[src/rtl/step_ramp_sequencer.sv]
// step_ramp_sequencer
// Sequences one stepper move. A period counter produces one step per wrap,
// and the wrap limit is reprogrammed after every step to build an
// accel / cruise / decel (trapezoid or triangle) velocity profile. Each step
// advances a 4-coil full-step drive pattern.
//
// Ports
//   clk, rst            clock; asynchronous active-low reset
//   cmd_valid/cmd_ready move command handshake (see below)
//   cmd_dir             1 = forward (phase index +1), 0 = reverse
//   cmd_steps           number of steps in the move
//   cmd_start_period    slowest period, used at the start and end of the move
//   cmd_min_period      fastest (cruise) period, clamped to cmd_start_period
//   cmd_delta           period change per step while ramping
//   abort               end the current move at the next edge
//   step                one-cycle pulse per issued step
//   dir                 direction latched from the current or last move
//   coils               registered full-step coil pattern
//   busy                high whenever the sequencer is not idle
//   done                one-cycle pulse at the end of a move (normal or abort)
//   steps_left          steps not yet issued
//   state_dbg           current FSM state, for observation only
//
// Handshake: a command transfers on a rising edge where cmd_valid && cmd_ready.
// cmd_ready is high only while idle; commands offered while busy are ignored
// and the cmd_* fields only need to be stable in the transfer cycle.
module step_ramp_sequencer #(
    parameter int CNT_W  = 24,
    parameter int STEP_W = 24
) (
    input  logic              clk,
    input  logic              rst,
    input  logic              cmd_valid,
    output logic              cmd_ready,
    input  logic              cmd_dir,
    input  logic [STEP_W-1:0] cmd_steps,
    input  logic [CNT_W-1:0]  cmd_start_period,
    input  logic [CNT_W-1:0]  cmd_min_period,
    input  logic [CNT_W-1:0]  cmd_delta,
    input  logic              abort,
    output logic              step,
    output logic              dir,
    output logic [3:0]        coils,
    output logic              busy,
    output logic              done,
    output logic [STEP_W-1:0] steps_left,
    output logic [2:0]        state_dbg
);

    typedef enum logic [2:0] {
        S_IDLE   = 3'd0,
        S_ACCEL  = 3'd1,
        S_CRUISE = 3'd2,
        S_DECEL  = 3'd3,
        S_DONE   = 3'd4
    } state_t;

    localparam logic [CNT_W-1:0]  CNT_ONE  = CNT_W'(1);
    localparam logic [STEP_W-1:0] STEP_ONE = STEP_W'(1);

    state_t            state, state_n;
    logic [CNT_W-1:0]  count, count_n;
    logic [CNT_W-1:0]  period, period_n;
    logic [CNT_W-1:0]  start_p, start_n;
    logic [CNT_W-1:0]  min_p, min_n;
    logic [CNT_W-1:0]  delta_q, delta_n;
    logic [STEP_W-1:0] remaining, remaining_n;
    logic [STEP_W-1:0] ramp_cnt, ramp_cnt_n;
    logic [1:0]        phase, phase_n;
    logic              dir_n;
    logic              step_n;
    logic [3:0]        coils_n;

    logic              tick;
    logic [STEP_W-1:0] rem_dec;
    logic [STEP_W-1:0] ramp_inc;
    logic [CNT_W-1:0]  clamp_min;
    logic [CNT_W:0]    period_sum;
    logic [CNT_W:0]    min_plus_delta;
    logic [CNT_W-1:0]  period_inc;
    logic [CNT_W-1:0]  period_dec;

    assign tick     = (count >= period);
    assign rem_dec  = remaining - STEP_ONE;
    assign ramp_inc = ramp_cnt + STEP_ONE;

    // A requested cruise period slower than the start period is meaningless;
    // fall back to a constant-speed move at the start period.
    assign clamp_min = (cmd_min_period > cmd_start_period) ? cmd_start_period
                                                            : cmd_min_period;

    // Both period updates are done one bit wider so a large delta can neither
    // wrap past start_p when slowing down nor underflow below min_p when
    // speeding up.
    assign period_sum     = {1'b0, period} + {1'b0, delta_q};
    assign period_inc     = (period_sum > {1'b0, start_p}) ? start_p
                                                            : period_sum[CNT_W-1:0];
    assign min_plus_delta = {1'b0, min_p} + {1'b0, delta_q};
    assign period_dec     = ({1'b0, period} >= min_plus_delta) ? (period - delta_q)
                                                                : min_p;

    always_comb begin
        state_n     = state;
        count_n     = count;
        period_n    = period;
        start_n     = start_p;
        min_n       = min_p;
        delta_n     = delta_q;
        remaining_n = remaining;
        ramp_cnt_n  = ramp_cnt;
        phase_n     = phase;
        dir_n       = dir;
        step_n      = 1'b0;

        case (state)
            S_IDLE: begin
                if (cmd_valid) begin
                    dir_n       = cmd_dir;
                    remaining_n = cmd_steps;
                    ramp_cnt_n  = '0;
                    count_n     = '0;
                    start_n     = cmd_start_period;
                    min_n       = clamp_min;
                    delta_n     = cmd_delta;
                    period_n    = cmd_start_period;
                    if (cmd_steps == '0)
                        state_n = S_DONE;
                    else if (cmd_delta == '0 || clamp_min == cmd_start_period)
                        state_n = S_CRUISE;
                    else
                        state_n = S_ACCEL;
                end
            end

            S_ACCEL, S_CRUISE, S_DECEL: begin
                if (abort) begin
                    // Abort wins over a coincident tick: the step is dropped.
                    state_n = S_DONE;
                end else if (tick) begin
                    count_n     = '0;
                    step_n      = 1'b1;
                    phase_n     = dir ? (phase + 2'd1) : (phase - 2'd1);
                    remaining_n = rem_dec;
                    if (rem_dec == '0) begin
                        state_n = S_DONE;
                    end else begin
                        case (state)
                            S_ACCEL: begin
                                // ramp_cnt counts the steps spent speeding up,
                                // which is how many are needed to slow down.
                                ramp_cnt_n = ramp_inc;
                                if (rem_dec <= ramp_inc) begin
                                    state_n = S_DECEL;
                                end else begin
                                    period_n = period_dec;
                                    if (period_dec == min_p)
                                        state_n = S_CRUISE;
                                end
                            end
                            S_CRUISE: begin
                                if (rem_dec <= ramp_cnt) begin
                                    state_n  = S_DECEL;
                                    period_n = period_inc;
                                end
                            end
                            default: begin
                                period_n = period_inc;
                            end
                        endcase
                    end
                end else begin
                    count_n = count + CNT_ONE;
                end
            end

            S_DONE: state_n = S_IDLE;

            default: state_n = S_IDLE;
        endcase
    end

    always_comb begin
        coils_n = 4'b1100;
        case (phase_n)
            2'd0: coils_n = 4'b1100;
            2'd1: coils_n = 4'b0110;
            2'd2: coils_n = 4'b0011;
            2'd3: coils_n = 4'b1001;
            default: coils_n = 4'b1100;
        endcase
    end

    always_ff @(posedge clk or negedge rst) begin
        if (!rst) begin
            state      <= S_IDLE;
            count      <= '0;
            period     <= '0;
            start_p    <= '0;
            min_p      <= '0;
            delta_q    <= '0;
            remaining  <= '0;
            ramp_cnt   <= '0;
            phase      <= 2'd0;
            dir        <= 1'b0;
            step       <= 1'b0;
            coils      <= 4'b1100;
            busy       <= 1'b0;
            done       <= 1'b0;
            cmd_ready  <= 1'b1;
        end else begin
            state      <= state_n;
            count      <= count_n;
            period     <= period_n;
            start_p    <= start_n;
            min_p      <= min_n;
            delta_q    <= delta_n;
            remaining  <= remaining_n;
            ramp_cnt   <= ramp_cnt_n;
            phase      <= phase_n;
            dir        <= dir_n;
            step       <= step_n;
            coils      <= coils_n;
            busy       <= (state_n != S_IDLE);
            done       <= (state_n == S_DONE);
            cmd_ready  <= (state_n == S_IDLE);
        end
    end

    assign steps_left = remaining;
    assign state_dbg  = state;

endmodule

[config.mk]
export PLATFORM = asap7
export DESIGN_NAME = step_ramp_sequencer
export DESIGN_NICKNAME = d
export VERILOG_FILES = /design/src/rtl/step_ramp_sequencer.sv
export SDC_FILE = /design/constraint.sdc
export NUM_CORES = 1
export LEC_CHECK = 0
export BUFFER_PORTS_ARGS = -buffer_cell BUFx2_ASAP7_75t_R
export CAP_MARGIN = 20
export CORE_MARGIN = 0.5
export CORE_UTILIZATION = 25
export CORNER = BC
export DETAILED_ROUTE_END_ITERATION = 10
export PLACE_DENSITY = 0.41
export SKIP_LAST_GASP = 1
export SLEW_MARGIN = 20
export SYNTH_ARGS = -nofsm -noshare
export SYNTH_HDL_FRONTEND = slang
export SYNTH_SLANG_ARGS = --single-unit
[constraint.sdc]
# times in ps, capacitances in fF
create_clock -name clk -period 1170 [get_ports clk]
set_input_delay 117 -clock clk [delete_from_list [all_inputs] [get_ports clk]]
set_output_delay 117 -clock clk [all_outputs]
set_load 2 [all_outputs]
# Word level (Yosys, flattened, before mapping)
# Cells that the tools add are included.
[op_classes]
order_cmp = 6
muxes = 43
n_addsub = 8
n_reduce_logical = 15
eq_ne = 16
[ops]
columns = ["op", "count"]
rows = [
  ["2-to-1 mux 24 bit", 19],
  ["one-hot mux 24 bit (2 select lines)", 5],
  ["zero test 24 bit", 3],
  ["adder 24 x 24 -> 25 bit", 2],
  ["adder 24 x 1 -> 24 bit (second input constant)", 2],
  ["== test 24 bit", 2],
  ["<= comparator 24 bit", 2],
  [">= comparator 24 x 25 -> 1 bit", 1],
  ["greater-than comparator 25 x 24 -> 1 bit", 1],
  [">= comparator 24 bit", 1],
  ["greater-than comparator 24 bit", 1],
  ["2-to-1 mux 3 bit", 8],
  ["subtractor 24 x 1 -> 24 bit (second input constant)", 1],
  ["subtractor 24 bit", 1],
  ["one-hot mux 4 bit (4 select lines)", 1],
  ["one-hot mux 3 bit (2 select lines)", 2],
  ["2-to-1 mux 2 bit", 5],
  ["inequality test 2 bit (second input constant)", 5],
  ["AND reduction 7 bit", 1],
  ["== test 3 x 2 -> 1 bit (second input constant)", 2],
  ["zero test 3 bit", 2],
  ["inequality test 3 bit (second input constant)", 2],
  ["AND reduction 6 bit", 1],
  ["== test 2 bit (second input constant)", 2],
  ["14 further kinds", 16],
]
[word_totals]
out_inout_bits = 36
word_cells = 103
in_bits = 101
reg_bits = 182

# Logic depth before layout (Yosys ltp)
# Gate-level depths: netlist of run 1.
[logic_depth]
word_depth = 12
ltp_mapped = 22
ltp_nobuf = 20

# Least setup slack after synthesis of run 1
# Ideal clock, no wire load.
[synth_timing]
kind = "register to register"
startpoint = "register delta_q[1]"
endpoint = "register period[3]"
setup_ps = 5.3
path_buffers = 1
t_arrival_ps = 521.5
required_time_ps = 1164.7
synth_period_minus_slack_ps = 526.8
stages_incl_launch_ff = 22
slack_ps = 643.2
path_cell_list = "DFFASRHQNx1 > INVx1 > FAx1 > INVx1 > FAx1 > FAx1 > INVx1 > AO21x1 > AO221x1 > OA21x2 > OR2x2 > AO21x1 > XOR2x2 > XNOR2x2 > OR5x1 > OR5x1 > OA21x2 > OA21x2 > BUFx2 > OR4x1 > OA211x2 > OA22x2"
[synth_via]
elab_chain_cells = 9
word_cells_on_any_way = 14
cone_classes = "add/sub: 3; order compare: 2; mux: 9"
[synth_rtl]
columns = ["element", "line_no", "text"]
rows = [
  ["start, declared", "66", "logic [CNT_W-1:0] delta_q, delta_n;"],
  ["start signal, assigned", "216", "delta_q <= delta_n;"],
  ["adder 24 x 24 -> 25 bit, on equally long branches", "95, 98", ""],
  ["greater-than comparator 25 x 24 -> 1 bit / >= comparator 24 x 25 -> 1 bit (equally long branches)", "96, 99", ""],
  ["2-to-1 mux 24 bit, on equally long branches", "96, 99", ""],
  ["2-to-1 mux 24 bit, on equally long branches", "161, 152", ""],
  ["one-hot mux 24 bit (2 select lines) (*)", "147", "case (state)"],
  ["2-to-1 mux 24 bit (*)", "144", "if (rem_dec == '0) begin"],
  ["2-to-1 mux 24 bit (*)", "139", "end else if (tick) begin"],
  ["2-to-1 mux 24 bit (*)", "136", "if (abort) begin"],
  ["one-hot mux 24 bit (2 select lines) (*)", "115", "case (state)"],
  ["end signal, assigned", "213", "period <= period_n;"],
  ["end, declared", "63", "logic [CNT_W-1:0] period, period_n;"],
]
# Mark *: on every way between the ends. The rest lies on a longest branch, timed or not. The select of a mux whose other input is x is not followed.
# A chain may end at the register's enable or synchronous reset.

# Final worst setup path of run 1
[layout_timing]
startpoint = "register delta_q[1]"
endpoint = "register period[16]"
# The elaborated chain is that of the path after synthesis.

==> results.md, run 1 <==
* Status: finished, final reports clean
* Detail Route M3 WL at 4670 um
* #FFs+latches synth at 181
* Starting Density at 25.2%
* Post-Synthesis Cell Area at 294 um^2
* Worst-skew pair later-pin latency at 72 ps
* PortBufs at 136
* Fin area at 317 um^2
* Die Ht at 35.3 um
* Sequential area share after synthesis at between 20% and 30%
* Least-Margin Pin Slew at ~210 ps
* Syn-to-layout area delta at 7.95%
* Hold Crit Endpoint: count[0]
* Placed cell area at approximately 310 um^2
* Overflow after GRT at 0
* Drt total wl at 9590 um
* Period utilization at 58.8%
* Layout Nets at 2630
* CP max FO at 25
* Maximum buffer depth of the clock tree at 2
* Final Hold Violating Endpoints at 0
* M2 Wirelength at between 4000 and 5000 um
* Tightest Hold Check Type: reg -> reg
* Gp weighted congestion at 0.598
* DRC violations left at 0
* Post-synthesis xor/xnor area fraction at 13.0%
* Synth Area per Inst at 0.125 um^2
* Post CTS Setup Buffer Count at 0
* RSZ-0062 raised after global routing: no
* Slew margin rel. at between 30 and 40%
* Largest family of logic cells by synthesized area: compound AO/OA/AOI/OAI gates
* M4 WL at 660 um
* Main flop type after synthesis: DFFASRHQNx1
* Crit Path Category: reg -> reg
* Vias at 23900
* Startpoint Class: flop
* Max-cap violations at 0
* DR vias/cell at 8.37
* Drt wl/cell at 3.36 um
* GRT M4 Usage at 2.17%
* Post-synthesis compound-gate area fraction at roughly 28%
* Max Slew Vio Count at 0
* M3 Usage GRT at 18.4%
* TritonRoute pass-1 iters at 4
* Register-to-register setup slack at 482 ps
* PostCTS Resize Cnt at 0
* Root buf cell: BUFx8
* DRT iter0 DRCs at 594
* Post-synthesis simple-gate area fraction at 23.5%
* Worst path required time at 1229 ps
* Number of placement rows at 126
* Yosys cell types at 44
* Syn. warnings at 1
* Hold Path Cell Cnt at 1
* Layout cell share with drive strength beyond 1 at 38.2%
* Setup TNS at 0 ps
* Die area at roughly 0.0012 mm^2
* CTS tree: done
* Async S/R FF share, synth at 100%
* Clk pin slew, worst setup/hold paths at 13 ps
* Worst R2R Start: delta_q[1]
* Arr. time, crit path at 747 ps
* Tmin final at 688 ps
* GRT Resource Usage Total at approximately 9.2%
* Hold Startpoint: count[0]
* First-pass GRT wire length at 13600 um
* Ant diodes at 0
* Cells after Synth at 2348
* GR Util M2 at 22.6%
* Antenna-violating nets left at 0
* Cts bufs inserted at 17
* Fmax at between 1000 and 1500 MHz
* Worst reg2reg path endpoint: period[16]
* Adder and majority cell fraction of the synthesized area at 4.52%
* Largest net degree at the start of global routing at 65
* Vias in the first global route at 20500
* Clock skew at 12.6 ps
* # setup viols final at 0
* HPWL Detailed at 7450 um
* # H-tree levels at 4
* DIE WIDTH at roughly 35 um
* Num ports at 137
* Post-CTS Hold Buffers at 0
* Gr busiest metal: M2
* Worst reg2reg path depth at 20
* WHS at 43.0 ps
* Post-Route Utilization at 27.3%
* Core ar. at 0.00116 mm^2
* Critical Path End Type: flop
* Clk sinks at 181
## critical path: stages, from the launching register on
cell,delay [ps]
DFFASRHQNx1,61
INVx1,21
FAx1,21
INVx1,13
FAx1,29
FAx1,35
INVx1,19
AO21x1,20
AO221x1,23
OA21x2,24
OA21x2,24
OAI21x1,13
AO221x1,26
NAND2x1,16
XNOR2x2,32
AND2x2,19
MAJx2,17
AO21x1,63
NOR2x1,107
OA211x2,52
OA21x2,18
## metal layers
metal / part of all wire [%] / vias to the layer above
M6: 0.021 / 0
M2: 43 / 14000
M4: 6.9 / 128
M1: - / 8471
M3: 49 / 1245
M7: 0 / -
M5: 1.5 / 6
## sequential cells by signal, indices dropped and copies added, names as in the netlist
signal and cells:
busy 1, cmd_ready 1, coils 4, count 24, delta_q 24, dir 1
done 1, min_p 24, period 24, phase 1, ramp_cnt 24, start_p 24
state_dbg 3, step 1, steps_left 24
## synth_stat cells, drive strengths merged, types with 63 or more instances
master,count,share of area [%]
XNOR2,170,9.3
OR3,75,2.2
INV,196,2.9
OR2,86,2.6
NOR2,86,2.6
MAJ,92,4.1
NAND2,156,4.6
AO21,194,5.8
DFFASRHQN,181,23
OA211,105,4.2
AOI21,63,2.5
OA21,95,3.3
OAI21,70,2.8
BUF,169,4.3
XOR2,68,3.7
AND2,129,3.8
AND3,77,2.3
## worst max path at each step
| stage | from | slack, ps | endpoint |
|---|---|---|---|
| floorplan | delta_q[1] | 643 | period[3] |
| global placement | delta_q[1] | 507 | period[17] |
| detailed placement | delta_q[1] | 501 | period[17] |
| CTS | delta_q[1] | 494 | period[14] |
| global route | delta_q[1] | 463 | period[16] |
| finish | delta_q[1] | 482 | period[16] |
## metrics by stage
step / cells / worst slack (ps)
CTS: 2851 / 494
floorplan: 2528 / 643
detailed placement: 2819 / 501
finish: 2852 / 482
global placement: 2819 / 507
global route: 2852 / 463
## cell usage in the layout (no fill, tap or decap), types with 7 or more instances in the layout
cell,n
AND2x2,129
AND3x1,77
AND4x1,33
AND5x1,15
AO211x2,9
AO21x1,194
AO221x1,33
AO22x1,31
AO32x1,11
AOI211x1,11
AOI21x1,63
AOI22x1,17
BUFx16f,17
BUFx2,135
BUFx3,7
DFFASRHQNx1,181
INVx1,195
MAJx2,92
NAND2x1,156
NOR2x1,86
NOR3x1,9
OA211x2,105
OA21x2,95
OA22x2,18
OAI21x1,70
OAI22x1,32
OR2x2,86
OR3x1,74
OR4x1,52
OR5x1,26
TIEHIx1,181
XNOR2x2,168
XOR2x2,68
## final cells by class
| class | count | area, um^2 |
|---|---|---|
| clock buffers | 19 | 5.66 |
| tie cells | 181 | 7.92 |
| multi-input cells | 1801 | 204 |
| clock inverters | 13 | 2.11 |
| inverters | 196 | 8.59 |
| flip-flops and latches | 181 | 68.6 |
| repair buffers | 145 | 11.0 |
| well taps | 316 | 9.21 |
| fillers | 5351 | 847 |
## kinds of logic after synthesis
logic type,Yosys count
and+or+nand+nor,751
AOI/OAI and AO/OA,714
buffers and inverters,365
xor gates and xnor gates,238
DFF,181
adders and majority gates,98
other,1
Power of run 1 is left out: the tool's default activity adds up to more than one toggle a clock period on the data nets, which glitch-free logic cannot reach.
==> run 2: changes to the inputs <==
ABC_AREA = 1   (was default)
clock period = 670 ps   (was 1170 ps; I/O delays follow)
==> run 2 against run 1 <==
  * First-iteration DRC count shrank 37%
  * Clock skew shrank 4.8 ps
  * Final cell count grew 14%
  * Fmax grew 16%
  * Hold slack lost 34 ps
  * Synthesized cell count grew 14%
  * Register-to-register slack lost 410 ps
  * Critical path depth grew 7
  * Clock-buffer cell count shrank 1
  * Highest routed layer is now M5
==> results.md, run 2 <==
* Fin area at 336 um^2 (was 317 um^2)
* Fmax at 1690 MHz (was 1450 MHz)
* Commonest non-fill, non-tap cell in the layout: NOR2x1 (was INVx1)
* Worst reg2reg path endpoint: cmd_ready (was period[16])
* Drt total wl at 8890 um (was 9590 um)
* Critical path buffers and inverters at 4 (was 3)
* Syn-to-layout area delta at 9.45% (was 7.95%)
* Tightest Hold Check Type: in -> async (was reg -> reg)
* Largest stage delay, worst path at 64 ps (was 107 ps)
* Root buf cell: BUFx8 (unchanged)
* HPWL Detailed at 7370 um (was 7450 um)
* Detail Route M3 WL at 4260 um (was 4670 um)
* CTS tree: done (unchanged)
* Post CTS Setup Buffer Count at 0 (unchanged)
* Cts bufs inserted at 17 (unchanged)
* Final Hold Violating Endpoints at 0 (unchanged)
* Clock skew at 7.80 ps (was 12.6 ps)
* Synth area leaders: DFFASRHQNx1 (22%), NOR2x1 (12%), XOR2x2 (7.3%) (was DFFASRHQNx1 (23%), XNOR2x2 (9.2%), AO21x1 (5.8%))
* Most frequent cells in the layout: NOR2x1 (429), INVx1 (408), AO21x1 (251) (was INVx1 (195), AO21x1 (194), DFFASRHQNx1 (181), TIEHIx1 (181), XNOR2x2 (168))
* Period utilization at 88.5% (was 58.8%)
* Drt wl/cell at 2.74 um (was 3.36 um)
* # H-tree levels at 4 (unchanged)
* Critical path depth in cells at 27 (was 20)
* Largest area contributor in the synthesized netlist: DFFASRHQNx1 (unchanged)
* Cells after Synth at 2679 (was 2348)
* GRT Resource Usage Total at 8.19% (was 9.21%)
* M4 WL at 379 um (was 660 um)
* Clk pin slew, worst setup/hold paths at 15 ps (was 13 ps)
* DIE WIDTH at 36.0 um (was 35.3 um)
* Final worst setup slack at 76.9 ps (was 482 ps)
* Post-Synthesis Cell Area at 307 um^2 (was 294 um^2)
* Pre-CTS setup slack at 85.9 ps (was 501 ps)
* Post-synth top area share at 22.4% (was 23.3%)
* Setup TNS at 0 ps (unchanged)
* Placed cell area at 325 um^2 (was 309 um^2)
* Ant diodes at 0 (unchanged)
* Starting Density at 25.2% (about the same)
* Overflow after GRT at 0 (unchanged)
* Vias in the first global route at 20200 (was 20500)
* Core ar. at 0.00122 mm^2 (was 0.00116 mm^2)
* Critical Path End Type: flop (unchanged)
* TritonRoute pass-1 iters at 4 (unchanged)
* Slew margin rel. at 37.0% (was 33.3%)
* Post-CTS Hold Buffers at 0 (unchanged)
* DR vias/cell at 7.09 (was 8.37)
* RSZ-0062 raised after global routing: no (unchanged)
* Critical path's top delay family: simple AND/OR/NAND/NOR gates (was compound AO/OA/AOI/OAI gates)
* First-pass GRT wire length at 12700 um (was 13600 um)
* DRC violations left at 0 (unchanged)
* Top-count cell post-synth: NOR2x1 (was INVx1)
* Layout Nets at 3011 (was 2630)
* Vias at 23000 (was 23900)
* Clk sinks at 181 (unchanged)
* Number of placement rows at 129 (was 126)
* Synth top cells by count: NOR2x1 (431), INVx1 (408), AO21x1 (251), NAND2x1 (238), DFFASRHQNx1 (181) (was INVx1 (195), AO21x1 (194), DFFASRHQNx1 (181), XNOR2x2 (168), BUFx2 (164))
* Register-to-register setup slack at 77 ps (was 482 ps)
* Worst reg2reg path depth at 27 (was 20)
* Tmin final at 593 ps (was 688 ps)
* PortBufs at 136 (unchanged)
* Yosys cell types at 46 (was 44)
* Layout cell share with drive strength beyond 1 at 20.4% (was 38.2%)
* Die Ht at 36.0 um (was 35.3 um)
* Die area at 0.00130 mm^2 (was 0.00125 mm^2)
* Slowest library cell on the worst path: DFFASRHQNx1 (was NOR2x1)
* Worst path required time at 719 ps (was 1229 ps)
* PostCTS Resize Cnt at 0 (unchanged)
* Synth Area per Inst at 0.114 um^2 (was 0.125 um^2)
* DRT iter0 DRCs at 376 (was 594)
* Max-cap violations at 0 (unchanged)
* Antenna-violating nets left at 0 (unchanged)
* Max Slew Vio Count at 0 (unchanged)
* Filler instances at 5933 (was 5351)
* Crit Path Category: reg -> reg (unchanged)
* Most Frequent Cell on Critical Path: NOR2x1
* Least-Margin Pin Slew at 202 ps (was 213 ps)
* Arr. time, crit path at 642 ps (was 747 ps)
* Main flop type after synthesis: DFFASRHQNx1 (unchanged)
* Status: finished, final reports clean (unchanged)
* Worst-skew pair later-pin latency at 69 ps (was 72 ps)
* Post-Route Utilization at 27.6% (was 27.3%)
* Worst R2R Start: delta_q[0] (was delta_q[1])
* Maximum buffer depth of the clock tree at 2 (unchanged)
* Startpoint Class: flop (unchanged)
* Num ports at 137 (unchanged)
* M2 Wirelength at 4150 um (was 4120 um)
* Sequential area share after synthesis at 22.4% (was 23.3%)
* #FFs+latches synth at 181 (unchanged)
* Async S/R FF share, synth at 100% (unchanged)
* Gp weighted congestion at 0.577 (was 0.598)
* # setup viols final at 0 (unchanged)
* Largest net degree at the start of global routing at 73 (was 65)
* CP max FO at 29 (was 25)
* Syn. warnings at 1 (unchanged)
## run 2: cell families (layout without fill, tap and decap cells)
| group | Yosys count | count (layout) | synth area share [%] |
|---|---|---|---|
| compound gates | 745 | 745 | 26.5 |
| xor+xnor | 179 | 179 | 9.38 |
| fa+ha+maj | 34 | 34 | 1.60 |
| buf+inv | 554 | 612 | 9.61 |
| flops | 181 | 181 | 22.4 |
| other cells | 1 | 181 | 0.0143 |
| simple gates | 985 | 985 | 30.5 |
## run 2: how the worst max path moves through the flow
stage / startpoint / endpoint
2_1_floorplan: delta_q[1] / period[23]
3_3_place_gp: delta_q[1] / period[9]
3_5_place_dp: delta_q[0] / cmd_ready
4_1_cts: delta_q[0] / cmd_ready
5_1_grt: delta_q[0] / cmd_ready
6_report: delta_q[0] / cmd_ready
## run 2: per-stage QoR
| stage | hold WS [ps] | cells |
|---|---|---|
| 3_5_place_dp | 46.7 | 3207 |
| 6_report | 8.54 | 3240 |
| 2_1_floorplan | 41.2 | 2859 |
| 5_1_grt | 5.21 | 3240 |
| 3_3_place_gp | 46.3 | 3206 |
| 4_1_cts | 0.113 | 3239 |
## run 2: per-layer routing
layer	track usage (%)	part of all wire [%]	up-vias
M1	-	-	8901
M2	21.1	47	13200
M3	16.0	48	734
M4	1.45	4.3	96
M5	1.21	1.1	0
M6	0	0	0
M7	0	0	-
## run 2: worst register-to-register path: stages (launching register included)
cell and delay, ps:
DFFASRHQNx1 64, NOR2x1 22, INVx1 13, FAx1 22, INVx1 29, NOR2x1 16, OAI21x1 19, NOR2x1 21
OAI21x1 23, AND2x2 20, INVx1 5, AO21x1 18, AOI21x1 11, NAND2x1 10, NOR2x1 12, OAI21x1 36
NAND2x2 54, BUFx6f 34, NAND3x1 23, NAND2x1 11, NOR2x1 14, NAND3x1 18, NOR2x1 18, AOI21x1 13
OAI21x1 9, AOI21x1 18, NAND3x1 11, NOR2x1 8
## run 2: layout make-up
| class | count | area [um^2] | share of cell area (%) |
|---|---|---|---|
| tie cells | 181 | 7.92 | 2.36 |
| repair buffers | 159 | 12.5 | 3.72 |
| flip-flops and latches | 181 | 68.6 | 20.4 |
| well taps | 323 | 9.42 | 2.81 |
| multi-input cells | 1943 | 209 | 62.2 |
| inverters | 421 | 18.6 | 5.55 |
| clock inverters | 14 | 4.36 | 1.30 |
| clock buffers | 18 | 5.54 | 1.65 |
Power of run 2 is left out for the same reason.
==> run 3: changes to the inputs <==
CORE_MARGIN = default   (was 0.5)
==> run 3 against run 2 <==
  * Design area shrank 0.45%
  * Sequential share of layout area grew 0.092 points
  * Global-route usage shrank 0.22 points
  * Via count grew 0.40%
==> results.md, run 3 (synthesized netlist as in run 2, its figures left out) <==
* Number of placement rows at 129 (unchanged)
* Ant diodes at 0 (unchanged)
* Syn-to-layout area delta at 8.96% (was 9.45%)
* Setup TNS at 0 ps (unchanged)
* Starting Density at 25.2% (about the same)
* DR vias/cell at 7.12 (was 7.09)
* Status: finished, final reports clean (unchanged)
* Slew margin rel. at 31.8% (was 37.0%)
* Max Slew Vio Count at 0 (unchanged)
* HPWL Detailed at 7520 um (was 7370 um)
* Die area at 0.00137 mm^2 (was 0.00130 mm^2)
* Vias at 23000 (about the same)
* RSZ-0062 raised after global routing: no (unchanged)
* Worst path required time at 723 ps (was 719 ps)
* Fmax at 1680 MHz (was 1690 MHz)
* Post-CTS Hold Buffers at 0 (unchanged)
* Post CTS Setup Buffer Count at 0 (unchanged)
* Vias in the first global route at 20500 (was 20200)
* Num ports at 137 (unchanged)
* DRT iter0 DRCs at 315 (was 376)
* Gp weighted congestion at 0.586 (was 0.577)
* Die Ht at 37.0 um (was 36.0 um)
* Core ar. at 0.00122 mm^2 (about the same)
* DRC violations left at 0 (unchanged)
* Tightest Hold Check Type: in -> async (unchanged)
* # setup viols final at 0 (unchanged)
* Largest net degree at the start of global routing at 73 (unchanged)
* Maximum buffer depth of the clock tree at 2 (unchanged)
* Least-Margin Pin Slew at 218 ps (was 202 ps)
* Antenna-violating nets left at 0 (unchanged)
* Max-cap violations at 0 (unchanged)
* CTS tree: done (unchanged)
* Most frequent cells in the layout: NOR2x1 (429), INVx1 (408), AO21x1 (251) (unchanged)
* PortBufs at 136 (unchanged)
* Startpoint Class: flop (unchanged)
* DIE WIDTH at 37.0 um (was 36.0 um)
* Overflow after GRT at 0 (unchanged)
* Slowest library cell on the worst path: DFFASRHQNx1 (unchanged)
* Clk pin slew, worst setup/hold paths at 13 ps (was 15 ps)
* Cts bufs inserted at 17 (unchanged)
* Crit Path Category: reg -> reg (unchanged)
* Drt total wl at 9090 um (was 8890 um)
* Tmin final at 596 ps (was 593 ps)
* PostCTS Resize Cnt at 0 (unchanged)
* # H-tree levels at 4 (unchanged)
* Critical Path End Type: flop (unchanged)
* First-pass GRT wire length at 12900 um (was 12700 um)
* Layout Nets at 3009 (was 3011)
* CP max FO at 22 (was 29)
* Largest stage delay, worst path at 64 ps (about the same)
* Root buf cell: BUFx8 (unchanged)
* Clk sinks at 181 (unchanged)
* TritonRoute pass-1 iters at 4 (unchanged)
* Most Frequent Cell on Critical Path: NOR2x1 (unchanged)
* GRT Resource Usage Total at 7.97% (was 8.19%)
* Clock skew at 9.27 ps (was 7.80 ps)
* Final Hold Violating Endpoints at 0 (unchanged)
* Period utilization at 89.0% (was 88.5%)
* Arr. time, crit path at 649 ps (was 642 ps)
* Layout cell share with drive strength beyond 1 at 20.3% (was 20.4%)
* Drt wl/cell at 2.81 um (was 2.74 um)
* Commonest non-fill, non-tap cell in the layout: NOR2x1 (unchanged)
* Worst-skew pair later-pin latency at 70 ps (was 69 ps)
run 3: changes by cell type in the layout (fill, tap and decap cells not counted), moves of 3 or more:
| cell | delta |
|---|---|
| CKINVDCx5p33 | -4 |
| CKINVDCx10 | -3 |
| CKINVDCx6p67 | +3 |
| INVx5 | +3 |
run 3: cell type report:
type / count / area, um^2
Inverter: 421 / 18.6
Timing Repair Buffer: 157 / 12.0
Sequential cell: 181 / 68.6
Multi-Input combinational cell: 1943 / 209
Tie cell: 181 / 7.92
Fill cell: 5972 / 885
Clock inverter: 12 / 3.08
Tap cell: 323 / 9.42
Clock buffer: 20 / 5.85
run 3: critical path: cells and delay by family, from the launching register on:
| family | cells | cell delay, ps |
|---|---|---|
| adders and majority gates | 1 | 22 |
| DFF | 1 | 64 |
| and+or+nand+nor | 14 | 247 |
| AOI/OAI and AO/OA | 8 | 148 |
| buffers and inverters | 4 | 77 |
run 3: layer usage:
layer | vias up | wire [um] | share of wire, % | GRT usage (%)
M1 | 8895 | - | - | -
M2 | 13200 | 4230 | 47 | 20.3
M6 | 0 | 0 | 0 | 0
M4 | 101 | 479 | 5.3 | 1.83
M5 | 2 | 143 | 1.6 | 1.28
M7 | - | 0 | 0 | 0
M3 | 827 | 4230 | 47 | 15.4
run 3: worst paths after layout:
| check | cells past startpoint | endpoint | slack [ps] | from |
|---|---|---|---|---|
| min reg2reg | 1 | ramp_cnt[10] | 47 | ramp_cnt[10] |
| max reg2reg | 27 | cmd_ready | 74 | delta_q[0] |
| min | 1 | coils[1] | 8 | rst |
| max | 27 | cmd_ready | 74 | delta_q[0] |
| min in group clk | 2 | delta_q[14] | 11 | cmd_delta[14] |
| max in group asynchronous | 2 | period[3] | 544 | rst |
run 3: per-stage QoR:
stage               worst slack [ps]  utilization, %  cells  hold slack, ps  area (um^2)
global route                    51.6            27.4   3238            4.02          334
finish                          73.8            27.4   3238            7.55          334
floorplan                        162               -   2859            41.2          315
detailed placement              82.3            26.7   3206            46.4          325
CTS                             74.4            27.4   3238            1.17          334
global placement                87.5            26.7   3206            46.5          325
Power of run 3 is left out for the same reason.
